`config.mk`:
```
export PLATFORM = asap7
export DESIGN_NAME = ram_fifo_ctrl
export DESIGN_NICKNAME = d
export VERILOG_FILES = /design/src/rtl/fifo_pkg.sv /design/src/rtl/ram_fifo_ctrl.sv
export SDC_FILE = /design/constraint.sdc
export NUM_CORES = 1
export LEC_CHECK = 0
export BUFFER_PORTS_ARGS = -buffer_cell BUFx2_ASAP7_75t_R
export CAP_MARGIN = 20
export CORE_MARGIN = 2
export CORE_UTILIZATION = 44
export CORNER = TC
export CTS_CLUSTER_DIAMETER = 8
export DETAILED_ROUTE_END_ITERATION = 16
export GPL_TIMING_DRIVEN = 0
export PLACE_DENSITY = 0.77
export SLEW_MARGIN = 20
export SYNTH_ARGS = -nofsm -noshare
export SYNTH_HDL_FRONTEND = slang
export SYNTH_SLANG_ARGS = --single-unit
export TNS_END_PERCENT = 1
```
`constraint.sdc`:
```
# times in ps, capacitances in fF
create_clock -name clk -period 485 [get_ports clk]
set_clock_uncertainty 15 [all_clocks]
set_input_delay 24.25 -clock clk [delete_from_list [all_inputs] [get_ports clk]]
set_output_delay 24.25 -clock clk [all_outputs]
set_load 2 [all_outputs]
```
`src/rtl/fifo_pkg.sv`:
```
// Shared definitions for the RAM-backed FIFO controller: FSM state
// encoding and the almost-full margin used by the optional level outputs.
package fifo_pkg;

  typedef enum logic [1:0] {
    RUN    = 2'd0,
    FREEZE = 2'd1,
    FLUSH  = 2'd2
  } fifo_state_e;

  localparam int ALMOST_FULL_MARGIN = 4;

endpackage

```
`src/rtl/ram_fifo_ctrl.sv`:
```
// FIFO controller in front of an external simple dual-port block RAM
// (registered read address, 1-cycle read latency).
// The RAM read address is steered one entry ahead on pop cycles so the
// head word is always waiting on ram_r_data.
// Optional feature: define RAM_FIFO_LEVEL_EN to add the level and
// almost_full outputs.
module ram_fifo_ctrl
  import fifo_pkg::*;
#(
  parameter int ADDR_WIDTH = 12,
  parameter int DATA_WIDTH = 32,
  parameter int WORDS      = 4096
) (
  input  logic                  clk,
  input  logic                  rst,
  input  logic                  in_valid,
  output logic                  in_ready,
  input  logic [DATA_WIDTH-1:0] in_data,
  output logic                  out_valid,
  input  logic                  out_ready,
  output logic [DATA_WIDTH-1:0] out_data,
  input  logic                  freeze,
  input  logic                  flush,
  output logic                  frozen,
  output logic                  ram_we,
  output logic [ADDR_WIDTH-1:0] ram_w_addr,
  output logic [DATA_WIDTH-1:0] ram_w_data,
  output logic [ADDR_WIDTH-1:0] ram_r_addr,
  input  logic [DATA_WIDTH-1:0] ram_r_data
`ifdef RAM_FIFO_LEVEL_EN
  ,
  output logic [ADDR_WIDTH:0]   level,
  output logic                  almost_full
`endif
);

  localparam logic [ADDR_WIDTH:0]   FULL_COUNT = (ADDR_WIDTH+1)'(WORDS);
  localparam logic [ADDR_WIDTH:0]   ZERO_COUNT = {(ADDR_WIDTH+1){1'b0}};
  localparam logic [ADDR_WIDTH:0]   ONE_COUNT  = (ADDR_WIDTH+1)'(1);
  localparam logic [ADDR_WIDTH-1:0] ZERO_PTR   = {ADDR_WIDTH{1'b0}};
  localparam logic [ADDR_WIDTH-1:0] ONE_PTR    = (ADDR_WIDTH)'(1);

  fifo_state_e           r_state;
  logic                  r_frozen;
  logic [ADDR_WIDTH-1:0] r_wr_ptr;
  logic [ADDR_WIDTH-1:0] r_rd_ptr;
  logic [ADDR_WIDTH:0]   r_count;

  logic                  w_push;
  logic                  w_pop;
  logic [ADDR_WIDTH:0]   w_count_nxt;

  // Handshake decode; in_ready is held low for the whole time rst is high.
  always_comb begin
    in_ready   = (!rst) && (r_state == RUN) && (r_count != FULL_COUNT);
    out_valid  = (r_state == RUN) && (r_count != ZERO_COUNT);
    w_push     = in_valid && in_ready;
    w_pop      = out_valid && out_ready;
    out_data   = ram_r_data;
    frozen     = r_frozen;
    ram_we     = w_push;
    ram_w_addr = r_wr_ptr;
    ram_w_data = in_data;
    if (w_pop) begin
      ram_r_addr = r_rd_ptr + ONE_PTR;
    end else begin
      ram_r_addr = r_rd_ptr;
    end
  end

  // Next occupancy: push/pop adjust in RUN, FLUSH empties, FREEZE holds.
  always_comb begin
    w_count_nxt = r_count;
    case (r_state)
      RUN: begin
        case ({w_push, w_pop})
          2'b10:   w_count_nxt = r_count + ONE_COUNT;
          2'b01:   w_count_nxt = r_count - ONE_COUNT;
          default: w_count_nxt = r_count;
        endcase
      end
      FLUSH:   w_count_nxt = ZERO_COUNT;
      default: w_count_nxt = r_count;
    endcase
  end

  // Control FSM with pointers, count and the registered frozen flag.
  always_ff @(posedge clk or posedge rst) begin
    if (rst) begin
      r_state  <= RUN;
      r_frozen <= 1'b0;
      r_wr_ptr <= ZERO_PTR;
      r_rd_ptr <= ZERO_PTR;
      r_count  <= ZERO_COUNT;
    end else begin
      r_count <= w_count_nxt;
      case (r_state)
        RUN: begin
          if (w_push) begin
            r_wr_ptr <= r_wr_ptr + ONE_PTR;
          end
          if (w_pop) begin
            r_rd_ptr <= r_rd_ptr + ONE_PTR;
          end
          if (flush) begin
            r_state  <= FLUSH;
            r_frozen <= 1'b0;
          end else if (freeze) begin
            r_state  <= FREEZE;
            r_frozen <= 1'b1;
          end else begin
            r_state  <= RUN;
            r_frozen <= 1'b0;
          end
        end
        FREEZE: begin
          if (flush) begin
            r_state  <= FLUSH;
            r_frozen <= 1'b0;
          end else if (!freeze) begin
            r_state  <= RUN;
            r_frozen <= 1'b0;
          end else begin
            r_state  <= FREEZE;
            r_frozen <= 1'b1;
          end
        end
        FLUSH: begin
          r_wr_ptr <= ZERO_PTR;
          r_rd_ptr <= ZERO_PTR;
          r_state  <= RUN;
          r_frozen <= 1'b0;
        end
        default: begin
          r_state  <= RUN;
          r_frozen <= 1'b0;
        end
      endcase
    end
  end

`ifdef RAM_FIFO_LEVEL_EN
  localparam logic [ADDR_WIDTH:0] AF_LEVEL = (ADDR_WIDTH+1)'(WORDS - ALMOST_FULL_MARGIN);

  logic r_almost_full;

  // Almost-full tracks the next count so it lines up with the count register.
  always_ff @(posedge clk or posedge rst) begin
    if (rst) begin
      r_almost_full <= 1'b0;
    end else begin
      r_almost_full <= (w_count_nxt >= AF_LEVEL);
    end
  end

  assign level       = r_count;
  assign almost_full = r_almost_full;
`endif

endmodule

```
Word level (Yosys, flattened, before mapping)
Index checks and enable logic that the tools add are counted.
{ "op_classes": {"order_cmp": 0, "mul": 0, "n_div": 0, "n_bitwise": 0, "reduce_logical": 12, "n_eq_ne": 7, "addsub": 4, "n_shift": 0, "mux": 12} }
{ "ops": {"columns": ["operator", "n"], "rows": [
  ["$pmux W13 S2", 2],
  ["$pmux W12 S2", 2],
  ["$add A12 B1 Y12 const B", 2],
  ["$mux W12", 2],
  ["$add A13 B1 Y13 const B", 1],
  ["$ne A13 B13 Y1 const B", 1],
  ["$reduce_bool A13 Y1", 1],
  ["$sub A13 B1 Y13 const B", 1],
  ["$logic_and A1 B1 Y1", 5],
  ["$eq A2 B1 Y1 const B", 2],
  ["$eq A2 B2 Y1 const B", 2],
  ["$mux W1", 4],
  ["$mux W2", 2],
  ["$reduce_and A2 Y1", 2],
  ["$ne A3 B1 Y1 const B", 1],
  ["$logic_not A2 Y1", 1],
  ["$ne A2 B2 Y1 const B", 1],
  ["$reduce_bool A2 Y1", 1],
  ["$reduce_or A2 Y1", 1],
  ["$logic_not A1 Y1", 1]
]} }
{ "totals": {"mem_bits_rw": 0, "output_inout_bits": 92, "elab_cells": 40, "latchBits": 0, "mem_bits_ro": 0, "memories": 0, "ff_bits": 40, "in_bits": 70} }

Longest topological paths before layout
Gate-level depths: netlist of the first run.
{ "logic_depth": {"word_depth": 7, "depth_mapped": 14, "ltp_nobuf": 12} }

Worst setup path after synthesis of the first run
OpenSTA, ideal clock, no wires.
{ "synth_path": {"path_kind": "register to register", "from": "register r_count[8]", "to": "register r_count[12]", "path_buffers": 1, "synth_period_minus_slack_ps": 500.2, "arrival_time_ps": 457.3, "stages_incl_launch_ff": 14, "setup_time_ps": 27.9, "t_required_ps": 442.1, "path_slack_ps": -15.2, "path_cell_list": "DFFASRHQNx1 > AND4x1 > AND4x1 > OR2x2 > BUFx3 > NAND2x1 > INVx2 > FAx1 > OR4x1 > OR4x1 > AOI21x1 > AND4x1 > OAI21x1 > AOI22x1"} }
{ "synth_via": {"elab_chain_len": 6, "word_cells_on_any_way": 14, "cone_classes": "add/sub (2); eq/ne (4); mux (2); reduce/logical (6)"} }
{ "synth_rtl": {"columns": ["item", "line_no", "text"], "rows": [
  ["start, declared", "ram_fifo_ctrl.sv:47", "logic [ADDR_WIDTH:0] r_count;"],
  ["start signal, assigned", "ram_fifo_ctrl.sv:96", "r_count <= w_count_nxt;"],
  ["branches (longest 6 deep; another with $sub A13 B1 Y13)", null, null]
]} }
Parallel ways; which one is timed is not known.
A chain may end at the register's enable or synchronous reset.

Worst setup path in the final report of the first run
{ "layout_path": {"from": "register r_count[7]", "to": "register r_count[12]"} }
Same word-level chain as after synthesis.

==> metrics.md, run 1 <==
| Metric | Value |
|---|---|
| Outcome | completed |
| Psw | between 0.15 and 0.2 mW |
| Hold Crit Class | input port to asynchronous set/reset pin |
| First-pass iteration count of the detailed router | 4 |
| DRC | 0 |
| FF/Latch Area | around 15 sq um |
| Library cells used by synthesis | 34 |
| Cts bufs inserted | 5 |
| Vias/cell | 6.351 |
| Detailed Route Iter0 Violations | 89 |
| Core ar. | 96.05 sq um |
| Achievable Freq | approximately 2.1 GHz |
| Largest net degree at the start of global routing | 26 |
| M4 WL | about 160 microns |
| Setup violators final | 0 |
| Family with the most delay on the worst path | simple AND/OR/NAND/NOR gates |
| I/O pins | between 150 and 200 |
| Area Growth Syn to Fin | 31.39% |
| Port bufs | 97 |
| Relative slew slack | between 60 and 70% |
| Crit path from | r_count[7] |
| Max Used Layer | M5 |
| WL/cell | 2.025 microns |
| CP max FO | 7 |
| CTS tree | built |
| Max-slew violation count | 0 |
| Number of H-tree levels | 2 |
| Post-Synthesis Cell Area | between 40 and 50 sq um |
| CP arrival | about 500 ps |
| Multi-input logic area | 21.16 sq um |
| Actual slew at the worst max-slew pin | roughly 110 ps |
| # diodes | 0 |
| Final instance area | between 50 and 60 sq um |
| Register area share after synthesis | 33.72% |
| M2 WL | about 390 microns |
| P_leak | around 46 nW |
| Die Span X | around 14 microns |
| CP Data Required Time | between 500 and 600 ps |
| Die H | approximately 14 microns |
| Max stage delay on crit path | roughly 66 ps |
| Pwr Density | 6497 nW/um^2 |
| WP buf/inv | 3 |
| R2R depth | 14 |
| R2R Setup Slk | 7 ps |
| RR Endpoint | r_count[12] |
| FF+latch count, synth | 39 |
| Grt ovf | 0 |
| Final Hold Fails | 0 |
| Worst-Skew Late Latency | 56 ps |
| Fraction of layout cells with a size suffix above 1 | around half |
| Reg clk slew, reported paths | 41 ps |
| Filler cell count | about 520 |
| Logic pwr share | about 56% |
| Post-DP Area | 55.02 sq um |
| Clk Tree Root Cell | BUFx2 |
| Critical path type | register to register |
| Flop pwr share | between 20% and 30% |
| # clock sinks | 39 |
| Unrepaired setup endpoints after global routing | true |
| Startpoint types | register |
| Clock Path Buffers | 2 |
| Cell Chain, Critical Path | BUFx6f > AND4x2 > AND4x2 > OR2x2 > BUFx6f > NAND2x2 > INVx3 > FAx1 > OR4x1 > OR4x1 > AOI21x1 > AND4x1 > OAI21x1 > AOI22x1 |
| Sum Neg Setup Slack | 0 ps |
| Detailed Place HPWL | ~1000 microns |
| GRT Util Overall | approximately 7.2% |
| Standard-cell rows | 36 |
| Total die area | ~200 sq um |
| Vias in the first global route | about 3,600 |
| Starting density of the core | between 40% and 50% |
| Post-DRT Antenna Nets | 0 |
| Tmin final | roughly 480 ps |
| # nets final | a little under 600 |
| First-pass GRT wire length | about 1900 microns |
| Slowest-stage cell, CP | DFFASRHQNx1 |
| R2R Path Start | r_count[7] |
| Switching share of power | 42.16% |
| Max_cap viols | 0 |
| Element type at the critical path end | register |
| Main flop type after synthesis | DFFASRHQNx1 |
| Vias | about 3,800 |
| Final WL | between 1000 and 1500 microns |
| Yosys warnings | 1 |
| Async set or reset register ratio after synthesis | 100.0% |
| Clk network pwr share | between 10 and 15% |
| Final hold slack | about 8 ps |
| Cells after synthesis | approximately 360 |
| Peak supply drop | roughly 2300 uV |
| Pint | 0.2164 mW |
| Placer Congestion | ~0.58 |
| Levels on crit path | 14 |
| Syn avg cell area | 0.1208 sq um |
| WL M3 | between 500 and 600 microns |
| Fin crit share | 98.58% |
==> per-layer routing <==
| layer | global-route usage [%] | vias to the layer above |
|---|---|---|
| M1 | - | 1446 |
| M3 | 14.45 | 320 |
| M4 | 3.699 | 94 |
| M5 | 3.476 | 0 |
| M2 | 13.75 | 1944 |
| M6 | 0 | 0 |
| M7 | 0 | - |
==> metrics by stage <==
| step | setup slack (ps) | cells | utilization [%] | power, mW |
|---|---|---|---|---|
| finish | 6.890 | 599 | 59.97 | 0.3743 |
| global route | -3.635 | 599 | 59.97 | 0.3872 |
| CTS | 2.501 | 594 | 59.50 | 0.3666 |
| detailed placement | -41.70 | 571 | 57.29 | 0.2997 |
| global placement | -40.24 | 570 | 57.06 | 0.2971 |
| floorplan | -1.144 | 401 | - | 0.2654 |
==> state kept, by name, summed over array words and instances (netlist names) <==
| name | count |
|---|---|
| r_count | 13 |
| r_state | 1 |
| ram_w_addr | 12 |
| r_rd_ptr | 12 |
| frozen | 1 |
==> cells in the final DEF (no fill, tap or decap), drive strengths merged, types with 4 or more instances in the layout <==
master / n
BUF: 204
AND4: 17
AND3: 23
AO21: 15
OR2: 7
NAND2: 14
OA21: 8
DFFASRHQN: 39
OR4: 10
OR3: 19
AO22: 7
OR5: 4
OA211: 4
XNOR2: 12
TIEHI: 39
NOR2: 8
AND2: 21
AO221: 5
OAI21: 13
INV: 46
==> worst max path at each step <==
stage / endpoint / slack (ps)
floorplan: r_count[12] / -1
global placement: r_count[12] / -40
detailed placement: r_count[12] / -42
CTS: r_count[12] / 3
global route: r_count[12] / -4
finish: r_count[12] / 7
==> cell families after synthesis <==
logic type                 count (synthesis)  synth area share, %
AOI/OAI and AO/OA                         60                16.03
xor gates and xnor gates                  13                4.789
adders and majority gates                  1               0.4656
buffers and inverters                    124                18.26
DFF                                       39                33.72
other                                      1              0.09977
and+or+nand+nor                          125                26.64
==> Yosys cell counts (2+ instances only) <==
cell         count  area [sq um]
NAND2x1         14         1.225
XNOR2x2         11         1.764
OR5x1            4        0.4666
OA21x2           8        0.8165
AO21x1          15         1.312
INVx1           42         1.837
AND4x1          17         1.735
AND2x2          21         1.837
AOI21x1          3        0.3499
OR4x1           10         1.021
OA211x2          4        0.4666
AO22x1           6        0.7873
BUFx4f           4        0.4666
AO221x1          5        0.7290
NOR2x1           8        0.6998
DFFASRHQNx1     39         14.78
OAI21x1         13         1.516
AND3x1          23         2.012
BUFx3            2        0.1750
OR2x2            7        0.6124
OR3x1           19         1.662
AOI211x1         3        0.5249
BUFx2           74         5.395
==> power by group through the flow <==
stage	Sequential [mW]	Clock, mW	Combinational [mW]
floorplan	0.112	0	0.154
CTS	0.108	0.0557	0.203
finish	0.108	0.0550	0.211
detailed placement	0.115	0	0.184
global route	0.109	0.0584	0.219
global placement	0.115	0	0.182
==> area by class of cell <==
type,instances,area share [%]
Multi-Input combinational cell,199,36.72
Buffer,80,10.78
Clock inverter,2,0.3037
Timing Repair Buffer,118,15.46
Tie cell,39,2.961
Clock buffer,6,0.9871
Inverter,44,3.467
Tap cell,72,3.645
Sequential cell,39,25.66
==> tightest hold or removal path, stage by stage <==
cell and delay, ps:
BUFx2 15, BUFx2 19, BUFx2 20, INVx2 43
==> timing repair <==
item	CTS	global route
pin swaps	7	3
setup endpoints to repair	6	5
hold buffers	8	0
hold endpoints to repair	26	0
setup buffers	7	5
resized for setup	6	1
Power figures use the tool's default switching activity.
==> run 2, diff against run 1 <==
- CORE_UTILIZATION: 44 -> 52
- PLACE_DENSITY: 0.77 -> 0.85
- clock period: 485 -> 577 ps (I/O delays scaled with it)
==> metrics.md, run 2 (same netlist as run 1, synthesis figures left out) <==
| Metric | Value |
|---|---|
| CP max FO | 8 (was 7) |
| # diodes | 0 (unchanged) |
| Hold Crit Class | input port to asynchronous set/reset pin (unchanged) |
| Clk Tree Root Cell | BUFx2 (unchanged) |
| Largest register FFs | 13 (unchanged) |
| I/O pins | 162 (unchanged) |
| Filler cell count | 472 (was 521) |
| Port bufs | 97 (unchanged) |
| Element type at the critical path end | register (unchanged) |
| GRT Util Overall | 7.939% (was 7.227%) |
| Tmin final | 550.8 ps (was 478.1 ps) |
| Relative slew slack | 64.82% (was 65.40%) |
| Post-DP Area | 54.78 sq um (was 55.02 sq um) |
| Biggest register | r_count (unchanged) |
| Starting density of the core | 53.92% (was 45.64%) |
| Actual slew at the worst max-slew pin | 112.6 ps (was 110.7 ps) |
| Critical path type | register to register (unchanged) |
| Final instance area | 56.09 sq um (was 57.61 sq um) |
| Postcts setup bufs | 0 (was 7) |
| Outcome | completed (unchanged) |
| Detailed Place HPWL | 1010 microns (was 1002 microns) |
| Max-slew violation count | 0 (unchanged) |
| First-pass GRT wire length | 1841 microns (was 1870 microns) |
| P_leak | 43.62 nW (was 46.04 nW) |
| Clock Path Buffers | 2 (unchanged) |
| Cts bufs inserted | 5 (unchanged) |
| Die Span X | 13.18 microns (was 13.98 microns) |
| Grt ovf | 0 (unchanged) |
| # clock sinks | 39 (unchanged) |
| WL M3 | 544 microns (was 565 microns) |
| WL/cell | 2.065 microns (was 2.025 microns) |
| Placer Congestion | 0.5810 (was 0.5816) |
| Worst-Skew Late Latency | 56 ps (about the same) |
| # hold bufs at CTS | 7 (was 8) |
| Unrepaired setup endpoints after global routing | false (was true) |
| Largest net degree at the start of global routing | 21 (was 26) |
| Max_cap viols | 0 (unchanged) |
| Achievable Freq | 1.816 GHz (was 2.092 GHz) |
| First-pass iteration count of the detailed router | 4 (unchanged) |
| Reg clk slew, reported paths | 40 ps (was 41 ps) |
| # nets final | 585 (was 597) |
| Clk network pwr share | 15.4% (was 14.7%) |
| Total die area | 173.8 sq um (was 195.5 sq um) |
| M2 WL | 407 microns (was 390 microns) |
| Sum Neg Setup Slack | 0 ps (unchanged) |
| Vias/cell | 6.516 (was 6.351) |
| CP arrival | 576 ps (was 499 ps) |
| Logic pwr share | 52.6% (was 56.4%) |
| Flop pwr share | 31.9% (was 28.9%) |
| Core ar. | 81.31 sq um (was 96.05 sq um) |
| Standard-cell rows | 33 (was 36) |
| Die H | 13.18 microns (was 13.98 microns) |
| Post-DRT Antenna Nets | 0 (unchanged) |
| Vias | 3,786 (was 3,804) |
| CTS tree | built (unchanged) |
| Final Hold Fails | 0 (unchanged) |
| M4 WL | 178 microns (was 161 microns) |
| Post-Route Utilization | 68.98% (was 59.97%) |
| Fraction of layout cells with a size suffix above 1 | 48.93% (was 50.85%) |
| Switching share of power | 43.32% (was 42.16%) |
| Peak supply drop | 2028 uV (was 2293 uV) |
| CP Data Required Time | 602 ps (was 506 ps) |
| Setup violators final | 0 (unchanged) |
| DRC | 0 (unchanged) |
| Post_cts resized | 0 (was 6) |
| Most common cell after layout, fill and taps aside | BUFx2 (unchanged) |
| Startpoint types | register (unchanged) |
| Area Growth Syn to Fin | 27.94% (was 31.39%) |
| Pwr Density | 5301 nW/um^2 (was 6497 nW/um^2) |
| Most frequent cells in the layout | BUFx2, INVx1, DFFASRHQNx1, TIEHIx1, AND3x1 (unchanged) |
| Fin crit share | 95.45% (was 98.58%) |
| Vias in the first global route | 3,516 (was 3,580) |
| Psw | 0.1288 mW (was 0.1578 mW) |
| Detailed Route Iter0 Violations | 84 (was 89) |
| Number of H-tree levels | 2 (unchanged) |
| Pint | 0.1685 mW (was 0.2164 mW) |
| Final WL | 1200 microns (was 1213 microns) |
-- run 2: per-layer routing --
metal	share of wire, %	track usage, %	up-vias
M1	-	-	1423
M5	5.8	3.071	0
M7	0	0	-
M4	15	4.611	79
M2	34	15.94	1964
M3	45	15.36	320
M6	0	0	0
-- run 2: final cells by class --
type | count | area (sq um) | area share [%]
plain buffers | 80 | 6.036 | 10.76
clock buffers | 6 | 0.5395 | 0.9618
clock inverters | 2 | 0.1895 | 0.3379
inverters | 44 | 1.983 | 3.535
multi-input cells | 199 | 21.01 | 37.46
flip-flops and latches | 39 | 14.78 | 26.36
well taps | 66 | 1.925 | 3.431
tie cells | 39 | 1.706 | 3.041
repair buffers | 106 | 7.917 | 14.11
-- run 2: final timing paths --
check	startpoint	end	slack, ps	cells after the start
min reg2reg	r_count[12]	r_count[12]	47	1
max reg2reg	r_count[8]	r_count[12]	26	12
max	r_count[8]	r_count[12]	26	12
min in group clk	freeze	frozen	16	5
min	rst	ram_w_addr[6]	7	4
max in group asynchronous	rst	r_count[3]	472	5
-- run 2: power by group through the flow --
| stage | Sequential, mW | Combinational (mW) | Clock [mW] |
|---|---|---|---|
| 3_3_place_gp | 0.0965 | 0.152 | 0 |
| 2_1_floorplan | 0.0940 | 0.129 | 0 |
| 3_5_place_dp | 0.0968 | 0.155 | 0 |
| 6_report | 0.0949 | 0.156 | 0.0459 |
| 4_1_cts | 0.0946 | 0.156 | 0.0459 |
| 5_1_grt | 0.0961 | 0.164 | 0.0487 |
-- run 2: worst max-delay path, cell delays in order, from the launching register on --
cell,delay [ps]
DFFASRHQNx1,89
AND4x1,53
AND5x2,54
NOR2x1,37
NAND2x1,35
INVx2,22
FAx1,62
OR4x1,43
OR4x1,25
AOI21x1,12
AND4x1,27
OR4x1,40
AOI22x1,16
-- run 2: per-stage QoR --
stage | cells | total power [mW] | worst slack [ps] | hold WS [ps]
after global routing | 581 | 0.3089 | 9.634 | 6.899
after global placement | 564 | 0.2488 | 39.75 | 33.64
after detailed placement | 565 | 0.2516 | 37.58 | 33.79
after floorplan | 401 | 0.2229 | 76.79 | 16.19
after CTS | 580 | 0.2965 | 33.41 | 2.286
final | 581 | 0.2973 | 26.25 | 6.636
==> run 3, diff against run 2 <==
- CORE_ASPECT_RATIO: default -> 1.1
- RECOVER_POWER: default -> 50
==> metrics.md, run 3 (same netlist as run 1, synthesis figures left out) <==
| Metric | Value |
|---|---|
| Outcome | completed (unchanged) |
| Final WL | 1201 microns (was 1200 microns) |
| Post-Route Utilization | 68.22% (was 68.98%) |
| Sum Neg Setup Slack | 0 ps (unchanged) |
| DRC | 0 (unchanged) |
| Clk Tree Root Cell | BUFx2 (unchanged) |
| R2R depth | 12 (unchanged) |
| Placer Congestion | 0.5701 (was 0.5810) |
| Worst Hold End | r_state[1] |
| Multi-input logic area | 21.01 sq um (unchanged) |
| Family with the most delay on the worst path | simple AND/OR/NAND/NOR gates (unchanged) |
| # clock sinks | 39 (unchanged) |
| # diodes | 0 (unchanged) |
| WP buf/inv | 1 (unchanged) |
| FF/Latch Area | 14.78 sq um (unchanged) |
| Standard-cell rows | 35 (was 33) |
| Largest register FFs | 13 (unchanged) |
| Setup violators final | 0 (unchanged) |
| P_leak | 43.03 nW (was 43.62 nW) |
| Total die area | 173.8 sq um (about the same) |
| Fin crit share | 96.64% (was 95.45%) |
| RR Endpoint | r_count[12] (unchanged) |
| Port bufs | 97 (unchanged) |
| Relative slew slack | 55.10% (was 64.82%) |
| Levels on crit path | 12 (unchanged) |
| Detailed Route Iter0 Violations | 61 (was 84) |
| Hold Crit Class | input port to register (was input port to asynchronous set/reset pin) |
| CP arrival | 583 ps (was 576 ps) |
| Pwr Total | 0.2945 mW (was 0.2973 mW) |
| Die Span X | 12.75 microns (was 13.18 microns) |
| Most frequent cells in the layout | BUFx2, INVx1, DFFASRHQNx1, TIEHIx1, AND3x1 (unchanged) |
| Reg clk slew, reported paths | 43 ps (was 40 ps) |
| Max stage delay on crit path | 90 ps (was 89 ps) |
| Cell mode on critical path | OR4x1 (unchanged) |
| Vias in the first global route | 3,646 (was 3,516) |
| CP max FO | 8 (unchanged) |
| Actual slew at the worst max-slew pin | 143.7 ps (was 112.6 ps) |
| Max-slew violation count | 0 (unchanged) |
| Starting density of the core | 53.36% (was 53.92%) |
| Hold path cells | 4 |
| # nets final | 584 (was 585) |
| First-pass GRT wire length | 1834 microns (was 1841 microns) |
| Slowest-stage cell, CP | DFFASRHQNx1 (unchanged) |
| Fraction of layout cells with a size suffix above 1 | 48.64% (was 48.93%) |
| Biggest register | r_count (unchanged) |
| Final Hold Fails | 0 (unchanged) |
| Post-DRT Antenna Nets | 0 (unchanged) |
| Startpoint types | register (unchanged) |
| First-pass iteration count of the detailed router | 4 (unchanged) |
| Tmin final | 557.6 ps (was 550.8 ps) |
| Number of H-tree levels | 2 (unchanged) |
| Max_cap viols | 0 (unchanged) |
| R2R Setup Slk | 19 ps (was 26 ps) |
| Vias/cell | 6.473 (was 6.516) |
| Unrepaired setup endpoints after global routing | false (unchanged) |
| Largest net degree at the start of global routing | 23 (was 21) |
| Pwr Density | 5255 nW/um^2 (was 5301 nW/um^2) |
| Post_cts resized | 0 (unchanged) |
| Most common cell after layout, fill and taps aside | BUFx2 (unchanged) |
| CP Data Required Time | 602 ps (about the same) |
| Worst-Skew Late Latency | 57 ps (was 56 ps) |
| Peak supply drop | 1864 uV (was 2028 uV) |
| Detailed Place HPWL | 1015 microns (was 1010 microns) |
| Grt ovf | 0 (unchanged) |
| Filler cell count | 486 (was 472) |
| Core ar. | 82.16 sq um (was 81.31 sq um) |
| Critical hold path startpoint | flush |
| Element type at the critical path end | register (unchanged) |
| Dpl ws | 29.54 ps (was 37.58 ps) |
| I/O pins | 162 (unchanged) |
| Die H | 13.63 microns (was 13.18 microns) |
| Final worst slack | 19.37 ps (was 26.25 ps) |
| CTS tree | built (unchanged) |
| Cell Chain, Critical Path | AND4x1 > AND5x2 > NOR2x1 > NAND2x1 > INVx2 > FAx1 > OR4x1 > OR4x1 > AOI21x1 > AND4x1 > OR4x1 > AOI22x1 (unchanged) |
| Clock Path Buffers | 2 (unchanged) |
| Achievable Freq | 1.793 GHz (was 1.816 GHz) |
| Vias | 3,780 (was 3,786) |
| R2R Path Start | r_count[8] (unchanged) |
| Critical path type | register to register (unchanged) |
| GRT Util Overall | 8.071% (was 7.939%) |
| Crit path from | r_count[8] (unchanged) |
| Area Growth Syn to Fin | 27.84% (was 27.94%) |
| WL/cell | 2.057 microns (was 2.065 microns) |
| Cts bufs inserted | 5 (unchanged) |
[run 3: final cells by class]
cell class / count / area share [%]
inverter: 44 / 3.512
tie: 39 / 3.044
clock inverter: 3 / 0.8585
multi-input combinational: 199 / 37.49
timing repair buffer: 105 / 13.66
clock buffer: 5 / 0.6504
sequential: 39 / 26.38
buffer: 80 / 10.77
tap: 70 / 3.642
[run 3: worst min-delay path, delay by kind of cell]
family	cells	cell delay (ps)
buffers and inverters	3	51
AND/OR/NAND/NOR	1	18
[run 3: per-stage QoR]
step | instance area (sq um) | hold WS [ps] | cells
after floorplan | 45.50 | 16.19 | 401
after global placement | 54.62 | 33.47 | 568
after detailed placement | 54.89 | 34.60 | 569
after CTS | 56.25 | 0.6773 | 584
after global routing | 56.05 | 0.2593 | 584
final | 56.05 | 2.442 | 584
[run 3: metal layers]
layer	global-route usage [%]	vias up	wire, microns
M5	4.026	0	114
M6	0	0	0
M7	0	-	0
M1	-	1420	-
M4	3.426	108	154
M3	17.25	334	569
M2	14.73	1918	362
[run 3: worst max-delay path by stage]
stage | end | slack, ps
floorplan | r_count[12] | 77
global route | r_count[12] | 11
finish | r_count[12] | 19
global placement | r_count[12] | 37
detailed placement | r_count[12] | 30
CTS | r_count[12] | 29
[run 3: repair_timing]
| action | CTS | global route |
|---|---|---|
| endpoints found under the hold margin | 19 | 0 |
| setup buffers | 0 | 0 |
| hold buffers | 7 | 0 |
[run 3: power by group]
group,total (mW),internal [mW],switching (mW)
Sequential,0.0950,0.0771,0.0179
Combinational,0.157,0.0744,0.0826
Clock,0.0426,0.0118,0.0308
Total,0.295,0.163,0.131
